The PDK used here is IHP SG13G2 with a modified .lib file: the timing, capacitance and power values were changed, while the .lef, .gds and wire RC files are unchanged. All results below are for the modified .lib, and differ from what the original PDK gives.

--- src/rtl/diff_bcd_display.sv ---
// Converts a 5-bit two's-complement difference to sign + two BCD digits (double dabble)
// and scans the result onto a 4-digit common-anode display. Optional macro: DISP_ZERO_BLANK_EN.
module diff_bcd_display #(
    parameter int unsigned REFRESH_DIV = 100000,
    parameter int unsigned CNT_W       = 17
) (
    input  logic       clk,
    input  logic       rst,
    input  logic       in_valid,
    input  logic [4:0] in_data,
    output logic       in_ready,
    output logic       out_valid,
    output logic       sign,
    output logic [3:0] tens,
    output logic [3:0] ones,
    output logic [3:0] an,
    output logic [6:0] seg
);

    localparam logic [1:0] IDLE = 2'd0;
    localparam logic [1:0] CONV = 2'd1;
    localparam logic [1:0] DONE = 2'd2;

    localparam int unsigned ITER_N = 5;
    localparam logic [CNT_W-1:0] CNT_MAX = CNT_W'(REFRESH_DIV - 1);
    localparam logic [6:0] SEG_MINUS = 7'h3F;
    localparam logic [6:0] SEG_BLANK = 7'h7F;

    logic [1:0] state, state_d;
    logic [2:0] iter;
    logic [4:0] mag;
    logic [7:0] bcd;
    logic       sign_r;

    logic       accept_c, last_c;
    logic [4:0] mag_in_c;
    logic [2:0] adj_hi_c;
    logic [3:0] adj_lo_c;
    logic [7:0] bcd_shift_c;
    logic [4:0] mag_shift_c;

    logic       sign_d;
    logic [3:0] tens_d, ones_d;
    logic [CNT_W-1:0] cnt, cnt_d;
    logic [1:0] idx, idx_d;
    logic [3:0] an_d;
    logic [6:0] seg_d;

    function automatic logic [6:0] digit_seg(input logic [3:0] d);
        case (d)
            4'd0:    digit_seg = 7'h40;
            4'd1:    digit_seg = 7'h79;
            4'd2:    digit_seg = 7'h24;
            4'd3:    digit_seg = 7'h30;
            4'd4:    digit_seg = 7'h19;
            4'd5:    digit_seg = 7'h12;
            4'd6:    digit_seg = 7'h02;
            4'd7:    digit_seg = 7'h78;
            4'd8:    digit_seg = 7'h00;
            4'd9:    digit_seg = 7'h10;
            default: digit_seg = SEG_BLANK;
        endcase
    endfunction

    assign accept_c = in_valid && in_ready;
    assign last_c   = (state == CONV) && (iter == 3'(ITER_N - 1));
    assign mag_in_c = in_data[4] ? 5'(~in_data + 5'd1) : in_data;

    // One double-dabble iteration; the tens nibble never exceeds 1, so its carry bit is dropped.
    always_comb begin
        adj_hi_c    = (bcd[7:4] >= 4'd5) ? 3'(bcd[7:4] + 4'd3) : bcd[6:4];
        adj_lo_c    = (bcd[3:0] >= 4'd5) ? 4'(bcd[3:0] + 4'd3) : bcd[3:0];
        bcd_shift_c = {adj_hi_c, adj_lo_c, mag[4]};
        mag_shift_c = {mag[3:0], 1'b0};
    end

    always_ff @(posedge clk or posedge rst) begin
        if (rst) state <= IDLE;
        else     state <= state_d;
    end

    always_comb begin
        state_d = state;
        case (state)
            IDLE:    if (accept_c) state_d = CONV;
            CONV:    if (last_c)   state_d = DONE;
            DONE:    state_d = accept_c ? CONV : IDLE;
            default: state_d = IDLE;
        endcase
    end

    // Working registers for the conversion.
    always_ff @(posedge clk or posedge rst) begin
        if (rst) begin
            sign_r <= 1'b0;
            mag    <= '0;
            bcd    <= '0;
            iter   <= '0;
        end else if (accept_c) begin
            sign_r <= in_data[4] && (mag_in_c != 5'd0);
            mag    <= mag_in_c;
            bcd    <= '0;
            iter   <= '0;
        end else if (state == CONV) begin
            mag    <= mag_shift_c;
            bcd    <= bcd_shift_c;
            iter   <= iter + 3'd1;
        end
    end

    // Result values as they will be after this edge, so seg tracks sign/tens/ones exactly.
    always_comb begin
        sign_d = last_c ? sign_r : sign;
        tens_d = last_c ? bcd_shift_c[7:4] : tens;
        ones_d = last_c ? bcd_shift_c[3:0] : ones;
    end

    always_ff @(posedge clk or posedge rst) begin
        if (rst) begin
            in_ready  <= 1'b1;
            out_valid <= 1'b0;
            sign      <= 1'b0;
            tens      <= '0;
            ones      <= '0;
        end else begin
            in_ready  <= (state_d != CONV);
            out_valid <= last_c;
            sign      <= sign_d;
            tens      <= tens_d;
            ones      <= ones_d;
        end
    end

    always_comb begin
        cnt_d = (cnt == CNT_MAX) ? '0 : cnt + CNT_W'(1);
        idx_d = (cnt == CNT_MAX) ? idx + 2'd1 : idx;
        an_d  = 4'b0111;
        seg_d = SEG_BLANK;
        case (idx_d)
            2'd0: begin
                an_d  = 4'b1110;
                seg_d = digit_seg(ones_d);
            end
            2'd1: begin
                an_d  = 4'b1101;
`ifdef DISP_ZERO_BLANK_EN
                if (tens_d == 4'd0) seg_d = sign_d ? SEG_MINUS : SEG_BLANK;
                else                seg_d = digit_seg(tens_d);
`else
                seg_d = digit_seg(tens_d);
`endif
            end
            2'd2: begin
                an_d  = 4'b1011;
`ifdef DISP_ZERO_BLANK_EN
                seg_d = (sign_d && (tens_d != 4'd0)) ? SEG_MINUS : SEG_BLANK;
`else
                seg_d = sign_d ? SEG_MINUS : SEG_BLANK;
`endif
            end
            default: begin
                an_d  = 4'b0111;
                seg_d = SEG_BLANK;
            end
        endcase
    end

    // Free-running digit scan.
    always_ff @(posedge clk or posedge rst) begin
        if (rst) begin
            cnt <= '0;
            idx <= '0;
            an  <= 4'b1110;
            seg <= 7'h40;
        end else begin
            cnt <= cnt_d;
            idx <= idx_d;
            an  <= an_d;
            seg <= seg_d;
        end
    end

endmodule

--- config.mk ---
export PLATFORM = ihp-sg13g2
export DESIGN_NAME = diff_bcd_display
export DESIGN_NICKNAME = d
export VERILOG_FILES = /design/src/rtl/diff_bcd_display.sv
export SDC_FILE = /design/constraint.sdc
export NUM_CORES = 1
export LEC_CHECK = 0
export ABC_AREA = 1
export BUFFER_PORTS_ARGS = -buffer_cell sg13g2_buf_2
export CORE_UTILIZATION = 55
export CTS_CLUSTER_DIAMETER = 60
export DETAILED_ROUTE_END_ITERATION = 8
export GPL_ROUTABILITY_DRIVEN = 0
export HOLD_SLACK_MARGIN = 0.12
export LIB_FILES = /design/modified/sg13g2_stdcell_typ_1p20V_25C.lib
export PLACE_DENSITY = 0.81
export SLEW_MARGIN = 10
export SYNTH_ARGS = -nofsm -noshare
export SYNTH_HDL_FRONTEND = slang
export SYNTH_SLANG_ARGS = --single-unit
--- constraint.sdc ---
create_clock -name clk -period 3.29 [get_ports clk]
set_input_delay 0.1645 -clock clk [delete_from_list [all_inputs] [get_ports clk]]
set_output_delay 0.1645 -clock clk [all_outputs]
set_load 0.1 [all_outputs]
--- ihp-sg13g2_excerpts/config.mk ---
# Excerpt of ihp-sg13g2/config.mk
# A value set with ?= is a default, which the design's own settings replace.
export DONT_USE_CELLS += \
sg13g2_lgcp_1 \
sg13g2_sighold \
sg13g2_slgcp_1 \
sg13g2_dfrbp_2
export IO_PLACER_V ?= Metal2
export IO_PLACER_H ?= Metal3
export MIN_ROUTING_LAYER    ?= Metal2
export MAX_ROUTING_LAYER    ?= Metal5
--- ihp-sg13g2_excerpts/tech.lef ---
# Excerpt of ihp-sg13g2/lef/sg13g2_tech.lef
LAYER Metal2
  TYPE ROUTING ;
  DIRECTION VERTICAL ;
  PITCH 0.48 ;
  WIDTH 0.20 ;
END Metal2
LAYER Metal3
  TYPE ROUTING ;
  DIRECTION HORIZONTAL ;
  PITCH 0.42 ;
  WIDTH 0.20 ;
END Metal3
LAYER Metal4
  TYPE ROUTING ;
  DIRECTION VERTICAL ;
  PITCH 0.48 ;
  WIDTH 0.20 ;
END Metal4
LAYER Metal5
  TYPE ROUTING ;
  DIRECTION HORIZONTAL ;
  PITCH 0.42 ;
  WIDTH 0.20 ;
END Metal5
# Excerpt of ihp-sg13g2/lef/sg13g2_stdcell.lef
SITE CoreSite
  CLASS CORE ;
  SIZE 0.48 BY 3.78 ;
END CoreSite
--- ihp-sg13g2_excerpts/setRC.tcl ---
# Excerpt of ihp-sg13g2/setRC.tcl
# kohm/um and pF/um, for estimates until the routed wires are extracted.
set_layer_rc -layer Metal2 -resistance 2.53519E-03 -capacitance 1.69121E-04
set_layer_rc -layer Metal3 -resistance 1.54329E-03 -capacitance 1.82832E-04
set_layer_rc -layer Metal4 -resistance 6.31424E-04 -capacitance 1.66454E-04
set_layer_rc -layer Metal5 -resistance 6.84051E-04 -capacitance 8.57431E-05
set_wire_rc -signal -resistance 2.07259E-03 -capacitance 1.73072E-04
set_wire_rc -clock -resistance 2.48603E-03 -capacitance 1.44812E-04
--- ihp-sg13g2_excerpts/modified/cells.lib ---
/* modified .lib: these are not the original PDK's values */
/* Excerpt of the modified library that the flow read. It holds, for a selection of cell families,
   the type with the most instances after synthesis of run 1. Some cells of the worst setup path
   after synthesis of run 1 are included. Some of that path's arcs have their delay table, with only
   the index points near the path's slews and loads. Of an arc's conditions, only those that set its
   delay on the path are kept. Further tables are examples, with their first few index points only.
   Everything else is left out. */
/* /design/modified/sg13g2_stdcell_typ_1p20V_25C.lib (modified) */
library (sg13g2_stdcell_typ_1p20V_25C) {
  delay_model : table_lookup;
  capacitive_load_unit (1,pf);
  leakage_power_unit : "1pW";
  time_unit : "1ns";
  voltage_unit : "1V";
  input_threshold_pct_fall : 50;
  input_threshold_pct_rise : 50;
  nom_voltage : 1.2;
  output_threshold_pct_fall : 50;
  output_threshold_pct_rise : 50;
  slew_lower_threshold_pct_fall : 20;
  slew_lower_threshold_pct_rise : 20;
  slew_upper_threshold_pct_fall : 80;
  slew_upper_threshold_pct_rise : 80;
  power_lut_template (POWER_7x7ds1) {
    variable_1 : input_transition_time;
    variable_2 : total_output_net_capacitance;
  }
  lu_table_template (TIMING_DELAY_7x7ds1) {
    variable_1 : input_net_transition;
    variable_2 : total_output_net_capacitance;
  }
  power_lut_template (passive_POWER_7x1ds1) {
    variable_1 : input_transition_time;
  }
  cell (sg13g2_a21oi_1) {
    area : 9.072;
    cell_leakage_power : 143.096;
    pin (Y) {
      direction : "output";
      function : "!((A1*A2)+B1)";
      max_capacitance : 0.3;
      timing () {
        related_pin : "B1";
        timing_sense : negative_unate;
        timing_type : combinational;
        when : "(A1 * !A2)";
        cell_rise (TIMING_DELAY_7x7ds1) {
          index_1 ("0.0186, 0.0966, 0.174");
          index_2 ("0.001, 0.0234");
          values ( \
            "0.036729, 0.147642", \
            "0.0593236, 0.176889", \
            "0.0730921, 0.20478" \
          );
        }
      }
    }
    pin (A1) {
      direction : "input";
      capacitance : 0.00271253;
    }
    pin (A2) {
      direction : "input";
      capacitance : 0.00274454;
    }
    pin (B1) {
      direction : "input";
      capacitance : 0.00259046;
    }
  }
  cell (sg13g2_and2_1) {
    area : 9.072;
    cell_leakage_power : 235.313;
    pin (X) {
      direction : "output";
      function : "(A*B)";
      max_capacitance : 0.3;
      timing () {
        related_pin : "A";
        timing_sense : positive_unate;
        timing_type : combinational;
        cell_rise (TIMING_DELAY_7x7ds1) {
          index_1 ("0.0186, 0.0966");
          index_2 ("0.001, 0.0234");
          values ( \
            "0.0623196, 0.126977", \
            "0.092578, 0.15815" \
          );
        }
      }
    }
    pin (A) {
      direction : "input";
      capacitance : 0.00241543;
    }
    pin (B) {
      direction : "input";
      capacitance : 0.00240931;
    }
  }
  cell (sg13g2_buf_2) {
    area : 9.072;
    cell_leakage_power : 279.579;
    pin (X) {
      direction : "output";
      function : "A";
      max_capacitance : 0.6;
      timing () {
        related_pin : "A";
        timing_sense : positive_unate;
        timing_type : combinational;
        cell_rise (TIMING_DELAY_7x7ds1) {
          index_1 ("0.0186, 0.0966, 0.174");
          index_2 ("0.001, 0.0468, 0.078");
          values ( \
            "0.056629, 0.127464, 0.171667", \
            "0.0944435, 0.16637, 0.210524", \
            "0.11891, 0.192333, 0.236555" \
          );
        }
      }
    }
    pin (A) {
      direction : "input";
      capacitance : 0.00259307;
    }
  }
  cell (sg13g2_dfrbpq_1) {
    area : 48.9888;
    cell_leakage_power : 888.298;
    pin (Q) {
      direction : "output";
      function : "IQ";
      max_capacitance : 0.3;
      timing () {
        related_pin : "CLK";
        timing_sense : non_unate;
        timing_type : rising_edge;
        cell_fall (TIMING_DELAY_7x7ds1) {
          index_1 ("0.0186, 0.0966");
          index_2 ("0.0648, 0.108");
          values ( \
            "0.352005, 0.46385", \
            "0.39628, 0.507948" \
          );
        }
      }
    }
    pin (CLK) {
      direction : "input";
      capacitance : 0.00362828;
      internal_power () {
        rise_power (passive_POWER_7x1ds1) {
          index_1 ("0.0186, 0.0966");
          values ( \
            "0.00972118, 0.00938124" \
          );
        }
      }
    }
    pin (D) {
      direction : "input";
      capacitance : 0.0018597;
    }
    pin (RESET_B) {
      direction : "input";
      capacitance : 0.00666352;
    }
    ff (IQ,IQN) {
      clear : "RESET_B'";
      clocked_on : "CLK";
      next_state : "D";
    }
  }
  cell (sg13g2_inv_1) {
    area : 5.4432;
    cell_leakage_power : 84.4243;
    pin (Y) {
      direction : "output";
      function : "!(A)";
      max_capacitance : 0.3;
      timing () {
        related_pin : "A";
        timing_sense : negative_unate;
        timing_type : combinational;
        cell_rise (TIMING_DELAY_7x7ds1) {
          index_1 ("0.0186, 0.0966, 0.174");
          index_2 ("0.001, 0.0234, 0.039, 0.0648");
          values ( \
            "0.0176856, 0.0730113, 0.110198, 0.171583", \
            "0.0342567, 0.109546, 0.148214, 0.209798", \
            "0.042535, 0.138486, 0.181664, 0.24592" \
          );
        }
        cell_fall (TIMING_DELAY_7x7ds1) {
          index_1 ("0.0966, 0.174, 0.3294");
          index_2 ("0.001, 0.0234");
          values ( \
            "0.0341284, 0.101351", \
            "0.0433498, 0.13063", \
            "0.0550126, 0.174442" \
          );
        }
      }
      internal_power () {
        related_pin : "A";
        rise_power (POWER_7x7ds1) {
          index_1 ("0.0186, 0.0966, 0.174");
          index_2 ("0.001, 0.0234");
          values ( \
            "0.00167021, 0.00214778", \
            "0.00166971, 0.00188194", \
            "0.00187154, 0.00182067" \
          );
        }
      }
    }
    pin (A) {
      direction : "input";
      capacitance : 0.00361299;
    }
  }
  cell (sg13g2_nand2_1) {
    area : 7.2576;
    cell_leakage_power : 106.432;
    pin (Y) {
      direction : "output";
      function : "!(A*B)";
      max_capacitance : 0.3;
      timing () {
        related_pin : "B";
        timing_sense : negative_unate;
        timing_type : combinational;
        cell_fall (TIMING_DELAY_7x7ds1) {
          index_1 ("0.174, 0.3294");
          index_2 ("0.001, 0.0234");
          values ( \
            "0.082108, 0.217958", \
            "0.10249, 0.27482" \
          );
        }
      }
    }
    pin (A) {
      direction : "input";
      capacitance : 0.00268391;
    }
    pin (B) {
      direction : "input";
      capacitance : 0.00276965;
    }
  }
  cell (sg13g2_nor2_1) {
    area : 7.2576;
    cell_leakage_power : 190.724;
    pin (Y) {
      direction : "output";
      function : "!(A+B)";
      max_capacitance : 0.3;
      timing () {
        related_pin : "A";
        timing_sense : negative_unate;
        timing_type : combinational;
        cell_rise (TIMING_DELAY_7x7ds1) {
          index_1 ("0.0186, 0.0966, 0.174, 0.3294, 0.6408");
          index_2 ("0.001, 0.0234, 0.039");
          values ( \
            "0.0373336, 0.153896, 0.233799", \
            "0.0583934, 0.181596, 0.261768", \
            "0.0698365, 0.205764, 0.286959", \
            "0.0838423, 0.248278, 0.335184", \
            "0.100724, 0.315712, 0.417047" \
          );
        }
      }
      internal_power () {
        related_pin : "B";
        rise_power (POWER_7x7ds1) {
          index_1 ("0.0186, 0.0966");
          index_2 ("0.001, 0.0234, 0.039");
          values ( \
            "0.00236173, 0.00280347, 0.00280612", \
            "0.00227354, 0.00253567, 0.00257322" \
          );
        }
      }
    }
    pin (A) {
      direction : "input";
      capacitance : 0.00331434;
    }
    pin (B) {
      direction : "input";
      capacitance : 0.00318178;
    }
  }
  cell (sg13g2_o21ai_1) {
    area : 9.072;
    cell_leakage_power : 181.095;
    pin (Y) {
      direction : "output";
      function : "!((A1+A2)*B1)";
      max_capacitance : 0.3;
      timing () {
        related_pin : "A1";
        timing_sense : negative_unate;
        timing_type : combinational;
        cell_rise (TIMING_DELAY_7x7ds1) {
          index_1 ("0.0186, 0.0966");
          index_2 ("0.001, 0.0234");
          values ( \
            "0.0701836, 0.234808", \
            "0.100116, 0.268834" \
          );
        }
      }
    }
    pin (A1) {
      direction : "input";
      capacitance : 0.003911;
    }
    pin (A2) {
      direction : "input";
      capacitance : 0.0038751;
    }
    pin (B1) {
      direction : "input";
      capacitance : 0.00372317;
    }
  }
  cell (sg13g2_xnor2_1) {
    area : 14.5152;
    cell_leakage_power : 266.831;
    pin (Y) {
      direction : "output";
      function : "!(A^B)";
      max_capacitance : 0.3;
      timing () {
        related_pin : "A";
        timing_sense : non_unate;
        timing_type : combinational;
        cell_rise (TIMING_DELAY_7x7ds1) {
          index_1 ("0.0186, 0.0966");
          index_2 ("0.001, 0.0234, 0.039");
          values ( \
            "0.0435169, 0.149132, 0.221078", \
            "0.0655502, 0.174866, 0.247103" \
          );
        }
      }
    }
    pin (A) {
      direction : "input";
      capacitance : 0.00489096;
    }
    pin (B) {
      direction : "input";
      capacitance : 0.00442683;
    }
  }
}
# results with the modified .lib
Word level (Yosys, flattened, before mapping) --
Memories as Yosys holds them, arrays and structs flattened. Index checks and enable logic that the tools add are counted.
Word-level totals: bits in registers 60, ROM bits 224, input port bits 8, output and inout port bits 22, word-level logic and storage cells 60, memories 2
Memories:
- (no name shown) | words 16, width 7, read ports 1, clocked after memory_dff 0, write ports 0, RTL line 50 | case (d)
- (no name shown) | words 16, width 7, read ports 1, clocked after memory_dff 0, write ports 0, RTL line 50
Cells by class: $add $sub $neg 6, order comparisons 2, eq/ne operators 7, multiplexer cells 21, bitwise gates (word level) 1, reduce and logical (&&, ||, !) cells 7
Operator list (number):
- case mux 7 bit (3 select lines) | 1
- adder 17 x 1 -> 17 bit (second input constant) | 1
- equality test 17 bit (second input constant) | 1
- two-way mux 17 bit | 1
- two-way mux 8 bit | 2
- two-way mux 5 bit | 3
- two-way mux 4 bit | 3
- case mux 4 bit (3 select lines) | 1
- two-way mux 3 bit | 3
- greater-or-equal comparator 4 x 3 -> 1 bit (second input constant) | 2
- two-way mux 7 bit | 1
- two-way mux 2 bit | 3
- case mux 2 bit (3 select lines) | 1
- adder 5 x 1 -> 5 bit (second input constant) | 1
- NOT 5 bit | 1
- nonzero test 5 bit | 1
- adder 4 x 2 -> 4 bit (second input constant) | 1
- equality test 2 x 1 -> 1 bit (second input constant) | 2
- equality test 2 bit (second input constant) | 2
- zero test 2 bit | 2
- adder 3 x 1 -> 3 bit (second input constant) | 1
- adder 3 x 2 -> 3 bit (second input constant) | 1
- equality test 3 bit (second input constant) | 1
- logical AND 1 bit | 3
- other kinds (4) | 5

Longest topological paths before layout --
Gate-level depths: netlist of run 1.
depth in word-level cells 5, gate-level depth with buffers 13

Worst setup path after synthesis of run 1 --
No wires, ideal clock.
kind reg2reg, from register, netlist name out_valid, to register seg[3], library setup time 0.146 ns, arrival 1.555 ns, path slack 1.589 ns, stages on the path, launching flop included 12, path buffers 1, clock period less this slack 1.701 ns, cells stage by stage dfrbpq_1 -> nor2_1 -> nand2_1 -> inv_1 -> buf_2 -> a21oi_1 -> nor2_1 -> inv_1 -> a21oi_1 -> inv_1 -> a21oi_1 -> a22oi_1
RTL lines:
- to (signal assigned) | RTL line 179 | seg <= seg_d;
- to (decl) | RTL line 17 | output logic [6:0] seg

Worst setup path in the final report of run 1 --
from register cnt[0], to register cnt[16]
On the way: longest elaborated chain between the ends 2
Ends and longest elaborated chain:
- from (decl) | RTL line 44 | logic [CNT_W-1:0] cnt, cnt_d;
- from (signal assigned) | RTL line 176 | cnt <= cnt_d;
- adder 17 x 1 -> 17 bit or equality test 17 bit (tied branches) | RTL line 135 | cnt_d = (cnt == CNT_MAX) ? '0 : cnt + CNT_W'(1);
- two-way mux 17 bit (*) | RTL line 135
- named net cnt_d[16] | RTL line 44
The timed path passes the listed nets; every way through them passes the cells marked *. A chain may end at the register's enable or synchronous reset.

Use of the excerpt's cells after synthesis of run 1 --
Instances and area:
- inv_1 | number 79, area 430.0 um2
- dfrbpq_1 | number 59, area 2890.3 um2
- nor2_1 | number 49, area 355.6 um2
- a21oi_1 | number 33, area 299.4 um2
- nand2_1 | number 14, area 101.6 um2
- xnor2_1 | number 12, area 174.2 um2
- o21ai_1 | number 8, area 72.6 um2
- and2_1 | number 3, area 27.2 um2
- buf_2 | number 1, area 9.1 um2
- other types (14) | number 60, area 641.6 um2
- all cells | number 318, area 5001.6 um2

Cell delays on the worst setup path before layout of run 1 --
No wires, ideal clock.
Start of the path: kind reg2reg, clock arrival at the launching flip-flop 0.0000 ns
Arc by arc:
- dfrbpq_1 | pins CLK->Q, transitions rise->fall, input transition 0.0000 ns, load 0.1034 pF, cell delay 0.4413 ns, output arrival 0.4413 ns
- nor2_1 | pins A->Y, transitions fall->rise, input transition 0.3713 ns, load 0.0173 pF, cell delay 0.2105 ns, output arrival 0.6518 ns
- nand2_1 | pins B->Y, transitions rise->fall, input transition 0.1752 ns, load 0.0094 pF, cell delay 0.1330 ns, output arrival 0.7848 ns
- inv_1 | pins A->Y, transitions fall->rise, input transition 0.0907 ns, load 0.0245 pF, cell delay 0.1096 ns, output arrival 0.8944 ns
- buf_2 | pins A->X, transitions rise->rise, input transition 0.0977 ns, load 0.0277 pF, cell delay 0.1367 ns, output arrival 1.0311 ns
- a21oi_1 | pins A2->Y, transitions rise->fall, input transition 0.0694 ns, load 0.0200 pF, cell delay 0.1223 ns, output arrival 1.1534 ns
- nor2_1 | pins A->Y, transitions fall->rise, input transition 0.1129 ns, load 0.0096 pF, cell delay 0.1092 ns, output arrival 1.2627 ns
- inv_1 | pins A->Y, transitions rise->fall, input transition 0.0978 ns, load 0.0058 pF, cell delay 0.0488 ns, output arrival 1.3114 ns
- a21oi_1 | pins A2->Y, transitions fall->rise, input transition 0.0335 ns, load 0.0103 pF, cell delay 0.0956 ns, output arrival 1.4070 ns
- inv_1 | pins A->Y, transitions rise->fall, input transition 0.1014 ns, load 0.0025 pF, cell delay 0.0394 ns, output arrival 1.4464 ns
- a21oi_1 | pins B1->Y, transitions fall->rise, input transition 0.0259 ns, load 0.0060 pF, cell delay 0.0639 ns, output arrival 1.5103 ns
- a22oi_1 | pins B2->Y, transitions rise->fall, input transition 0.0655 ns, load 0.0019 pF, cell delay 0.0447 ns, output arrival 1.5550 ns
At the end point: arrival 1.5550 ns, data required time 3.1444 ns, path slack 1.5894 ns

# results with the modified .lib
==> results.tsv, run 1 <==
stage	metric	value	unit
synth	syn_area_per_cell	15.73	sq um
global_routing	initial antenna violation count	0	
critical_path	critical path's slowest cell	dfrbpq_1	
synth	Syn Nets	326	
place	dpl cells	359	
cts	Clock Root Buffer	buf_4	
run_status	status	finished, violations left	
job	Max-Cap Viols	0	
global_routing	first-pass GRT wire length	12.77	mm
synth	FF+latch count, synth	59	
synth	Netlist cell types	23	
critical_path	Buffers & Inverters on Critical Path	0	
cts	Max H-tree Level	4	
cts	CTS Sinks	59	
critical_path	CP max stage delay	0.24	ns
cts	CTS resizes	0	
critical_path	family with the most delay on the worst path	simple AND/OR/NAND/NOR gates	
timing	Setup Skew	0.003816	ns
global_routing	vias in the first global route	2239	
layout	share of cells above drive strength 1	0.1503	
timing	Final Max Tran Viols	0	
place	PortBufs	29	
place	hpwl dp	5.768	mm
synth	register area share after synthesis	0.5779	
global_routing	Overflow after GRT	0	
route	Total Wirelength	7.679	mm
timing	Hold Fails Final Rpt	0	
floorplan	core box area	8622	sq um
power_and_ir_drop	leakage power	452.9	nW
critical_path	crit path DAT	1.97	ns
route	drt wl/cell	19.89	um
cts	CTS tree	done	
timing	Final Cycle Share	0.5372	
layout	area grow syn2layout	17.92	%
critical_path	CP max FO	5	
timing	post-layout min period	1.767	ns
layout	post-layout util	0.6841	
cts	worst skew pair latency	0.33	ns
synth	Gate Count Post-Synth	318	
floorplan	Cell Rows	24	
hold_path	Hold Path Class	in2async	
critical_path	WS Path Type	reg2reg	
floorplan	num tapcells	0	
route	Post-DRT Antenna Nets	0	
timing	Final Setup Violations	0	
route	DRC viols	0	
floorplan	DIE WIDTH	130.4	um
global_routing	largest net degree at the start of global routing	17	
floorplan	Die Y	130.4	um
power_and_ir_drop	VDD IR max	0.002711	V
synth	Synth Cell Area	5002	sq um
layout	commonest non-fill, non-tap cell in the layout	inv_1	
cts	deepest clock path buffer count	2	
cts	Num CTS Buffers	17	
route	DRT Pass-1 Iters	4	
layout	n_diodes	0	
critical_path	Startpoint Class	flop	
synth	Syn. warnings	1	
cts	clk slew on worst S/H paths	0.03	ns
timing	pin slew with the least headroom to its limit	0.2793	ns
layout	most frequent cells in the layout	79 x inv_1, 59 x dfrbpq_1, 49 x nor2_1, 33 x a21oi_1, 30 x buf_2	
critical_path	CP most frequent cell	nor3_2	
critical_path	r2r setup slk	1.52	ns
timing	top achievable clock speed	565.8	MHz
layout	fin cells	386	
layout	NumNets Final	391	
global_routing	gr usage total	0.06685	
route	drt initial violations	90	
critical_path	worst-path cell chain	nand2_2 > nor3_2 > nand3_1 > nor3_2 > nand3_1 > nor3_2 > nand3_1 > nor3_2 > xnor2_1 > nor2b_1	
timing	max-fanout violation count	1	
run_status	failing checks	fanout limit	
timing	Slew HR	0.8886	
critical_path	Required @ worst endpoint	3.49	ns
timing	setup TNS	0	ns
floorplan	initial core utilization	0.5802	
route	vias per cell	5.720	
critical_path	crit end category	flop	
route	DR vias	2208	
power_and_ir_drop	Pwr per Cell Area	493.7	nW/um^2
timing	unrepaired setup endpoints after global routing	no	
floorplan	I/O Pins	30	
floorplan	die area	17000	sq um
-- area by class of cell --
type	count	area [sq um]
clock buffer	22	464.5
timing repair buffer	48	448.2
fill	400	2723
sequential	59	2890
multi-input combinational	178	1666
inverter	79	430.0
-- cell families (layout without fill, tap and decap cells) --
group	after synthesis	after routing	synth area share
AO/OA/AOI/OAI	63	63	0.1239
AND/OR/NAND/NOR	101	101	0.1683
XOR/XNOR	14	14	0.04063
flip-flops	59	59	0.5779
buffers and inverters	81	149	0.08924
-- state kept, by name (all words and copies together), names as in the netlist --
register / cells
seg: 7
mag: 5
an: 4
cnt: 17
tens: 4
idx: 2
ones: 4
iter: 3
bcd: 8
out_valid: 1
sign_r: 1
in_ready: 1
state: 1
sign: 1
-- Yosys cell counts --
library cell | n | area, sq um
a221oi_1 | 1 | 14.52
nand2b_1 | 4 | 36.29
nand4_1 | 2 | 21.77
nand2_2 | 1 | 10.89
xnor2_1 | 12 | 174.2
inv_1 | 79 | 430.0
and2_1 | 3 | 27.22
buf_2 | 1 | 9.072
a21o_1 | 3 | 38.10
dfrbpq_1 | 59 | 2890
nor2_1 | 49 | 355.6
nor3_2 | 4 | 65.32
nand2_1 | 14 | 101.6
nor2b_1 | 6 | 54.43
nor2b_2 | 1 | 12.70
nor3_1 | 10 | 90.72
buf_1 | 1 | 7.258
a21oi_1 | 33 | 299.4
nand3_1 | 6 | 54.43
a22oi_1 | 18 | 195.3
o21ai_1 | 8 | 72.58
nor4_1 | 1 | 10.89
xor2_1 | 2 | 29.03
-- worst reg2reg max path, stage by stage (launching register included) --
cell	delay [ns]
dfrbpq_1	0.24
nand2_2	0.10
nor3_2	0.13
nand3_1	0.23
nor3_2	0.15
nand3_1	0.20
nor3_2	0.13
nand3_1	0.20
nor3_2	0.13
xnor2_1	0.10
nor2b_1	0.04
-- where the power goes --
part           total (mW)  switching (mW)  internal (mW)
clock network       0.724           0.228          0.496
registers            1.17          0.0662           1.11
logic                1.02           0.737          0.280
-- repair_timing --
item / CTS / global route
setup buffers: 0 / 0
hold buffers: 5 / 0
endpoints found under the hold margin: 6 / 0
-- per-layer routing --
metal	vias up	wire length [um]	global-route usage
Metal1	1182	-	-
Metal2	982	4217	0.1716
Metal3	44	3250	0.1029
Metal4	0	211	0.001918
Metal5	-	0	0
-- worst paths after layout --
kind	startpoint	to	cells after the start
max reg2reg	cnt[0]$_DFF_PP0_	cnt[16]$_DFF_PP0_	10
min in group clk	in_valid	mag[2]$_DFFE_PP0P_	3
max	cnt[0]$_DFF_PP0_	cnt[16]$_DFF_PP0_	10
max in group asynchronous	rst	an[1]$_DFF_PP1_	5
min	rst	cnt[3]$_DFF_PP0_	2
min reg2reg	cnt[6]$_DFF_PP0_	cnt[6]$_DFF_PP0_	1
-- through the flow --
stage	setup slack [ns]	area, sq um	total power, mW	hold WS, ns
global route	1.320	5899	3.066	0.1328
CTS	1.527	5899	2.931	0.1346
detailed placement	1.532	5352	2.193	0.2989
global placement	1.562	5352	2.168	0.2961
finish	1.523	5899	2.912	0.1480
floorplan	1.589	5002	1.964	0.2819
No activity file was read; power rests on OpenSTA's default activity.
==> inputs of run 2 (changes only) <==
- ABC_AREA: 1 -> 0
- CORE_UTILIZATION: 55 -> 53
- clock period: 3.29 -> 1.44 ns (I/O delays scaled with it)
# results with the modified .lib
==> run 2 against run 1 <==
Net effect:
- cell count increased by 5.7%
- sequential share of layout area decreased by 4.9 points
- clock skew increased by 0.0025 ns
- die area increased by 10%
- routed wire length increased by 14%
- the flow still finishes with violations (fanout limit)
- global-route usage increased by 0.097 points
- critical path depth unchanged
- register-to-register slack got worse by 1.5 ns
- highest routed layer unchanged
- synthesized cell count increased by 1.3%
- final area increased by 11%
==> results.tsv, run 2 <==
stage	metric	value	unit	change
run_status	status	finished, violations left		
run_status	failing checks	fanout limit		
timing	top achievable clock speed	717.7	MHz	+27%
floorplan	Die Y	137	um	+5.1%
layout	most frequent cells in the layout	57 x dfrbpq_1, 35 x buf_2, 32 x buf_1, 29 x nor2_1, 28 x nand2_1		
critical_path	Startpoint Class	flop		
critical_path	CP max stage delay	0.23	ns	about the same
timing	Hold Fails Final Rpt	0		unchanged
floorplan	die area	18770	sq um	+10%
layout	FF/Latch Area	2894	sq um	+0.13%
synth	Netlist cell types	33		+43%
layout	Finished Cell Area	6568	sq um	+11%
route	vias per cell	5.914		+3.4%
synth	register area share after synthesis	0.5242		-0.05366
timing	Final Max Tran Viols	0		unchanged
floorplan	initial core utilization	0.5540		-0.02622
cts	Num CTS Buffers	17		unchanged
timing	unrepaired setup endpoints after global routing	yes		
place	dpl cells	372		+3.6%
synth	Syn. warnings	1		unchanged
floorplan	DIE WIDTH	137	um	+5.1%
global_routing	first-pass GRT wire length	14.52	mm	+14%
synth	Main synth FF type	dfrbpq_1		
power_and_ir_drop	leakage power	566.7	nW	+25%
cts	worst skew pair latency	0.34	ns	about the same
global_routing	initial antenna violation count	0		unchanged
critical_path	CP endpoint	seg[0]$_DFF_PP0_		
job	Max-Cap Viols	0		unchanged
cts	Max H-tree Level	4		unchanged
global_routing	Overflow after GRT	0		unchanged
layout	post-layout util	0.6599		-0.02427
critical_path	Register-to-Register Path Depth	10		unchanged
critical_path	CP most frequent cell	or2_1		
timing	post-layout min period	1.393	ns	-0.3740 ns
layout	number of flip-flops in the largest register	17		unchanged
critical_path	r2r setup slk	0.05	ns	-1.48 ns
critical_path	worst flop-to-flop path endpoint	seg[0]$_DFF_PP0_		
hold_path	Hold Path Class	in2reg		
power_and_ir_drop	VDD IR max	0.01121	V	+310%
synth	count leader, synth	dfrbpq_1		
critical_path	Required @ worst endpoint	1.63	ns	-1.86 ns
timing	Setup Skew	0.006349	ns	+0.002534 ns
cts	CTS tree	done		
critical_path	CP max FO	8		+3
timing	Slew HR	0.8909		+0.002278
route	drt initial violations	164		+82%
synth	FF+latch count, synth	59		unchanged
critical_path	WS Path Type	reg2reg		
synth	top cell type's share of synthesized area	0.5242		-0.05366
floorplan	I/O Pins	30		unchanged
critical_path	worst-path cell chain	or2_1 > nor3_2 > buf_8 > nor2b_1 > a21oi_2 > inv_4 > or2_1 > buf_1 > a221oi_1 > a21oi_1		
timing	pin slew with the least headroom to its limit	0.2736	ns	-0.005713 ns
critical_path	r2r startpoint	iter[0]$_DFFE_PP0P_		
route	DRT Pass-1 Iters	4		unchanged
power_and_ir_drop	Pwr per Cell Area	1035	nW/um^2	+110%
layout	share of cells above drive strength 1	0.1814		+0.03111
floorplan	core box area	9954	sq um	+15%
synth	Synth Cell Area	5514	sq um	+10%
timing	Final Setup Violations	0		unchanged
place	PortBufs	29		unchanged
synth	Synth area leaders	dfrbpq_1 52%, mux2_1 4.6%, xnor2_1 4.5%, nor2_1 3.8%, o21ai_1 3.8%		
layout	NumNets Final	413		+5.6%
synth	leading area contributor after synthesis	dfrbpq_1		
layout	Largest Register	cnt		
layout	area occupied by multi-input gates	2301	sq um	+38%
route	drt wl/cell	21.38	um	+7.5%
route	Post-DRT Antenna Nets	0		unchanged
global_routing	largest net degree at the start of global routing	17		unchanged
floorplan	num tapcells	0		unchanged
cts	Clock Root Buffer	buf_4		
power_and_ir_drop	total power	6.799	mW	+130%
place	hpwl dp	6.524	mm	+13%
critical_path	crit path DAT	1.59	ns	-0.38 ns
hold_path	WHS Path Cells	3		
critical_path	crit end category	flop		
critical_path	critical path's slowest cell	dfrbpq_2		
layout	commonest non-fill, non-tap cell in the layout	dfrbpq_1		
cts	CTS Sinks	59		unchanged
cts	clk slew on worst S/H paths	0.03	ns	about the same
global_routing	gr usage total	0.06781		+0.0009674
synth	Gate Count Post-Synth	322		+1.3%
critical_path	CP startpoint	iter[0]$_DFFE_PP0P_		
route	DRC viols	0		unchanged
timing	max-fanout violation count	1		unchanged
route	Total Wirelength	8.723	mm	+14%
synth	syn_area_per_cell	17.12	sq um	+8.9%
layout	fillers	471		+18%
layout	n_diodes	0		unchanged
timing	Final Cycle Share	0.9676		+0.4304
layout	fin cells	408		+5.7%
floorplan	Cell Rows	26		+8.3%
synth	Syn Nets	330		+1.2%
route	DR vias	2413		+9.3%
synth	Post-synth top cells	59 x dfrbpq_1, 29 x nor2_1, 28 x nand2_1		
layout	Regs by FF count	cnt x17, bcd x8, seg x7		
layout	area grow syn2layout	19.12	%	
place	placed cell area	5895	sq um	+10%
global_routing	vias in the first global route	2429		+8.5%
cts	deepest clock path buffer count	2		unchanged
-- run 2: cell types whose count changed after synthesis, sizes merged, moves of 6 or more --
cell	delta
mux2	+14
a21oi	-16
buf	+12
a221oi	+7
or2	+9
nand2	+14
nor3	-6
o21ai	+15
a22oi	-8
inv	-50
nor2	-20
-- run 2: area by class of cell --
class,count,share of cell area
Clock buffer,22,0.07072
Sequential cell,59,0.4406
Multi-Input combinational cell,220,0.3503
Timing Repair Buffer,78,0.1119
Inverter,29,0.02652
-- run 2: where the power goes --
group | switching [mW] | internal (mW)
logic | 1.63 | 0.862
registers | 0.181 | 2.47
clock network | 0.520 | 1.13
-- run 2: how the worst min path moves through the flow --
stage	from	endpoint
6_report	in_valid	bcd[4]$_DFFE_PP0P_
5_1_grt	in_valid	bcd[4]$_DFFE_PP0P_
4_1_cts	in_valid	bcd[4]$_DFFE_PP0P_
3_5_place_dp	in_valid	bcd[4]$_DFFE_PP0P_
3_3_place_gp	in_valid	bcd[4]$_DFFE_PP0P_
2_1_floorplan	in_valid	bcd[4]$_DFFE_PP0P_
-- run 2: worst max-delay path, delay by kind of cell, from the launching register on --
kind | cells | cell delay, ns
compound gates | 3 | 0.29
buf+inv | 3 | 0.28
flops | 1 | 0.23
simple gates | 4 | 0.45
-- run 2: layer usage --
metal / vias to the layer above / part of all wire / routed length [um] / global-route usage
Metal1: 1307 / - / - / -
Metal2: 1053 / 0.55 / 4773 / 0.1792
Metal3: 53 / 0.42 / 3678 / 0.09971
Metal4: 0 / 0.031 / 270 / 0.002693
Metal5: - / 0 / 0 / 0
-- run 2: stage by stage --
step                hold WS (ns)  setup TNS (ns)  setup slack [ns]
finish                    0.2610               0           0.04664
global route              0.2529        -0.04882          -0.02943
CTS                       0.2546               0           0.01972
detailed placement        0.2363               0           0.03878
global placement          0.2392               0            0.1185
floorplan                 0.1533          -1.401           -0.2230
-- run 2: kinds of logic (layout without fill, tap and decap cells) --
kind of cell,Yosys count,count (layout),share of synthesized area
simple gates,117,117,0.1823
compound gates,65,65,0.1237
flops,59,59,0.5242
buf+inv,43,129,0.06055
xor+xnor,24,24,0.06318
mux,14,14,0.04607
-- run 2: what timing repair did --
action                                  CTS  global route
hold endpoints to repair                 10             0
hold buffers                              9             0
endpoints found under the setup margin    0             9
setup buffers                             0             5
resized for setup                         0             7
==> inputs of run 3 (changes only) <==
- CORE_ASPECT_RATIO: not set -> 1.25
- SETUP_SLACK_MARGIN: not set -> 0.02
# results with the modified .lib
==> run 3 against run 2 <==
Net effect:
- the flow still finishes with violations (fanout limit)
- sequential share of layout area is 1.9 points lower
- utilization increased by 3.1 points
- critical path depth unchanged
- total power rose by 5.0%
- register-to-register slack about the same
- via count increased by 8.0%
- largest power group is now combinational cells
- sequential cell count unchanged
- final area up 4.6%
==> results.tsv, run 3 (synthesis gave the netlist of run 2 again) <==
stage	metric	value	unit	change
floorplan	Die Y	149.0	um	+8.8%
run_status	failing checks	fanout limit		
critical_path	crit path DAT	1.60	ns	about the same
global_routing	largest net degree at the start of global routing	17		unchanged
critical_path	CP max FO	7		-1
floorplan	die area	18810	sq um	+0.24%
route	DRC viols	0		unchanged
critical_path	Buffers & Inverters on Critical Path	2		-1
route	DRT Pass-1 Iters	5		+1
power_and_ir_drop	Pwr per Cell Area	1039	nW/um^2	+0.40%
layout	n_diodes	0		unchanged
timing	Slew HR	0.8770		-0.01392
timing	post-layout min period	1.401	ns	+0.007799 ns
power_and_ir_drop	Reg power frac	0.372		-0.018
timing	pin slew with the least headroom to its limit	0.3085	ns	+0.03490 ns
power_and_ir_drop	VDD IR max	0.007147	V	-36%
timing	max-fanout violation count	1		unchanged
critical_path	WS Path Type	reg2reg		
timing	Final Cycle Share	0.9730		+0.005416
power_and_ir_drop	total power	7.137	mW	+5.0%
layout	Regs by FF count	cnt x17, bcd x8, seg x7		
cts	worst skew pair latency	0.34	ns	about the same
layout	Largest Register	cnt		
floorplan	Cell Rows	29		+12%
place	PortBufs	29		unchanged
cts	Clock Root Buffer	buf_4		
floorplan	num tapcells	0		unchanged
power_and_ir_drop	switching power	2.433	mW	+4.2%
global_routing	vias in the first global route	2478		+2.0%
global_routing	gr usage total	0.07547		+0.007654
layout	Finished Cell Area	6868	sq um	+4.6%
floorplan	initial core utilization	0.5545		about the same
layout	share of cells above drive strength 1	0.2133		+0.03193
power_and_ir_drop	Internal Pwr Total	4.703	mW	+5.4%
layout	number of flip-flops in the largest register	17		unchanged
route	drt initial violations	191		+16%
layout	NumNets Final	431		+4.4%
global_routing	Overflow after GRT	0		unchanged
power_and_ir_drop	leakage power	525.0	nW	-7.4%
critical_path	family with the most delay on the worst path	simple AND/OR/NAND/NOR gates		
cts	Num CTS Buffers	17		unchanged
cts	deepest clock path buffer count	2		unchanged
power_and_ir_drop	combinational share of power	0.380		+0.013
route	vias per cell	5.975		+1.0%
place	hpwl dp	6.784	mm	+4.0%
cts	Max H-tree Level	4		unchanged
timing	Hold Fails Final Rpt	0		unchanged
cts	CTS Sinks	59		unchanged
layout	most frequent cells in the layout	57 x buf_1, 55 x dfrbpq_1, 36 x buf_2, 28 x nor2_1, 27 x nand2_1		
route	drt wl/cell	22.95	um	+7.4%
critical_path	worst-path cell chain	or2_1 > nor3_2 > buf_8 > nor2b_2 > a21oi_2 > inv_4 > or2_2 > o21ai_1 > a221oi_1 > a21oi_1		
critical_path	Required @ worst endpoint	1.64	ns	about the same
hold_path	Hold Path Class	in2reg		
timing	unrepaired setup endpoints after global routing	yes		
critical_path	critical path's slowest cell	dfrbpq_2		
cts	clk slew on worst S/H paths	0.03	ns	about the same
floorplan	DIE WIDTH	126.2	um	-7.9%
route	Post-DRT Antenna Nets	0		unchanged
timing	Final Max Tran Viols	0		unchanged
critical_path	crit end category	flop		
critical_path	CP max stage delay	0.22	ns	about the same
power_and_ir_drop	switching part of the total	0.3410		-0.002490
floorplan	core box area	9945	sq um	about the same
route	Total Wirelength	10.01	mm	+15%
job	Max-Cap Viols	0		unchanged
layout	area grow syn2layout	24.55	%	
place	placed cell area	5891	sq um	about the same
timing	top achievable clock speed	713.7	MHz	-0.56%
route	DR vias	2605		+8.0%
floorplan	I/O Pins	30		unchanged
power_and_ir_drop	clock share of power	0.248		+0.005
critical_path	Startpoint Class	flop		
cts	CTS tree	done		
timing	Final Setup Violations	0		unchanged
timing	Setup Skew	0.005850	ns	-0.0004996 ns
global_routing	initial antenna violation count	0		unchanged
run_status	status	finished, violations left		
global_routing	first-pass GRT wire length	15.49	mm	+6.7%
layout	commonest non-fill, non-tap cell in the layout	buf_1		
[run 3: changes by cell type in the layout (fill, tap and decap cells not counted), sizes merged]
| cell | change |
|---|---|
| buf | +28 |
[run 3: timing repair]
| action | 4_1_cts | 5_1_grt |
|---|---|---|
| endpoints found under the hold margin | 10 | 0 |
| pin swaps | 0 | 12 |
| hold buffers | 9 | 0 |
| setup endpoints to repair | 2 | 11 |
| resized for setup | 1 | 27 |
| setup buffers | 0 | 24 |
[run 3: power by group through the flow]
stage	Combinational (mW)	Clock, mW	Sequential, mW
2_1_floorplan	1.43	0	3.22
3_3_place_gp	2.37	0	2.67
3_5_place_dp	2.42	0	2.67
4_1_cts	2.46	1.81	2.65
5_1_grt	2.91	1.88	2.69
6_report	2.71	1.77	2.65
[run 3: path summary, 6_finish.rpt]
check | start | to | slack, ns | cells past startpoint
min | in_valid | bcd[4]$_DFFE_PP0P_ | 0.27 | 3
max | iter[1]$_DFFE_PP0P_ | seg[3]$_DFF_PP0_ | 0.04 | 10
max reg2reg | iter[1]$_DFFE_PP0P_ | seg[3]$_DFF_PP0_ | 0.04 | 10
max in group asynchronous | rst | an[0]$_DFF_PP0_ | 0.61 | 5
min reg2reg | cnt[3]$_DFF_PP0_ | cnt[3]$_DFF_PP0_ | 0.31 | 1
min in group asynchronous | rst | bcd[5]$_DFFE_PP0P_ | 0.39 | 3
[run 3: worst register-to-register path: stages (launching register included)]
cell      delay (ns)
dfrbpq_2        0.22
or2_1           0.15
nor3_2          0.15
buf_8           0.13
nor2b_2         0.03
a21oi_2         0.10
inv_4           0.05
or2_2           0.18
o21ai_1         0.11
a221oi_1        0.09
a21oi_1         0.06
[run 3: through the flow]
| stage | worst slack, ns | hold slack [ns] | std cells | setup TNS (ns) | util |
|---|---|---|---|---|---|
| floorplan | -0.06356 | 0.1533 | 322 | -0.2842 | - |
| global placement | 0.07732 | 0.2327 | 371 | 0 | 0.5924 |
| detailed placement | 0.02482 | 0.2414 | 371 | 0 | 0.5924 |
| CTS | 0.01330 | 0.2537 | 412 | 0 | 0.6614 |
| global route | -0.05087 | 0.2488 | 436 | -0.1352 | 0.6906 |
| finish | 0.03884 | 0.2657 | 436 | 0 | 0.6906 |
[run 3: metal layers]
layer / part of all wire / vias to the layer above / track usage / routed length [um]
Metal4: 0.051 / 3 / 0.002035 / 515
Metal2: 0.57 / 1146 / 0.2121 / 5717
Metal1: - / 1364 / - / -
Metal3: 0.37 / 92 / 0.1021 / 3747
Metal5: 0.0027 / - / 0 / 27
[run 3: cell type report]
type	count	area [sq um]
fillers	445	3077
clock buffers	32	537.1
multi-input cells	220	2348
repair buffers	96	909.0
flip-flops and latches	59	2898
inverters	29	176.0
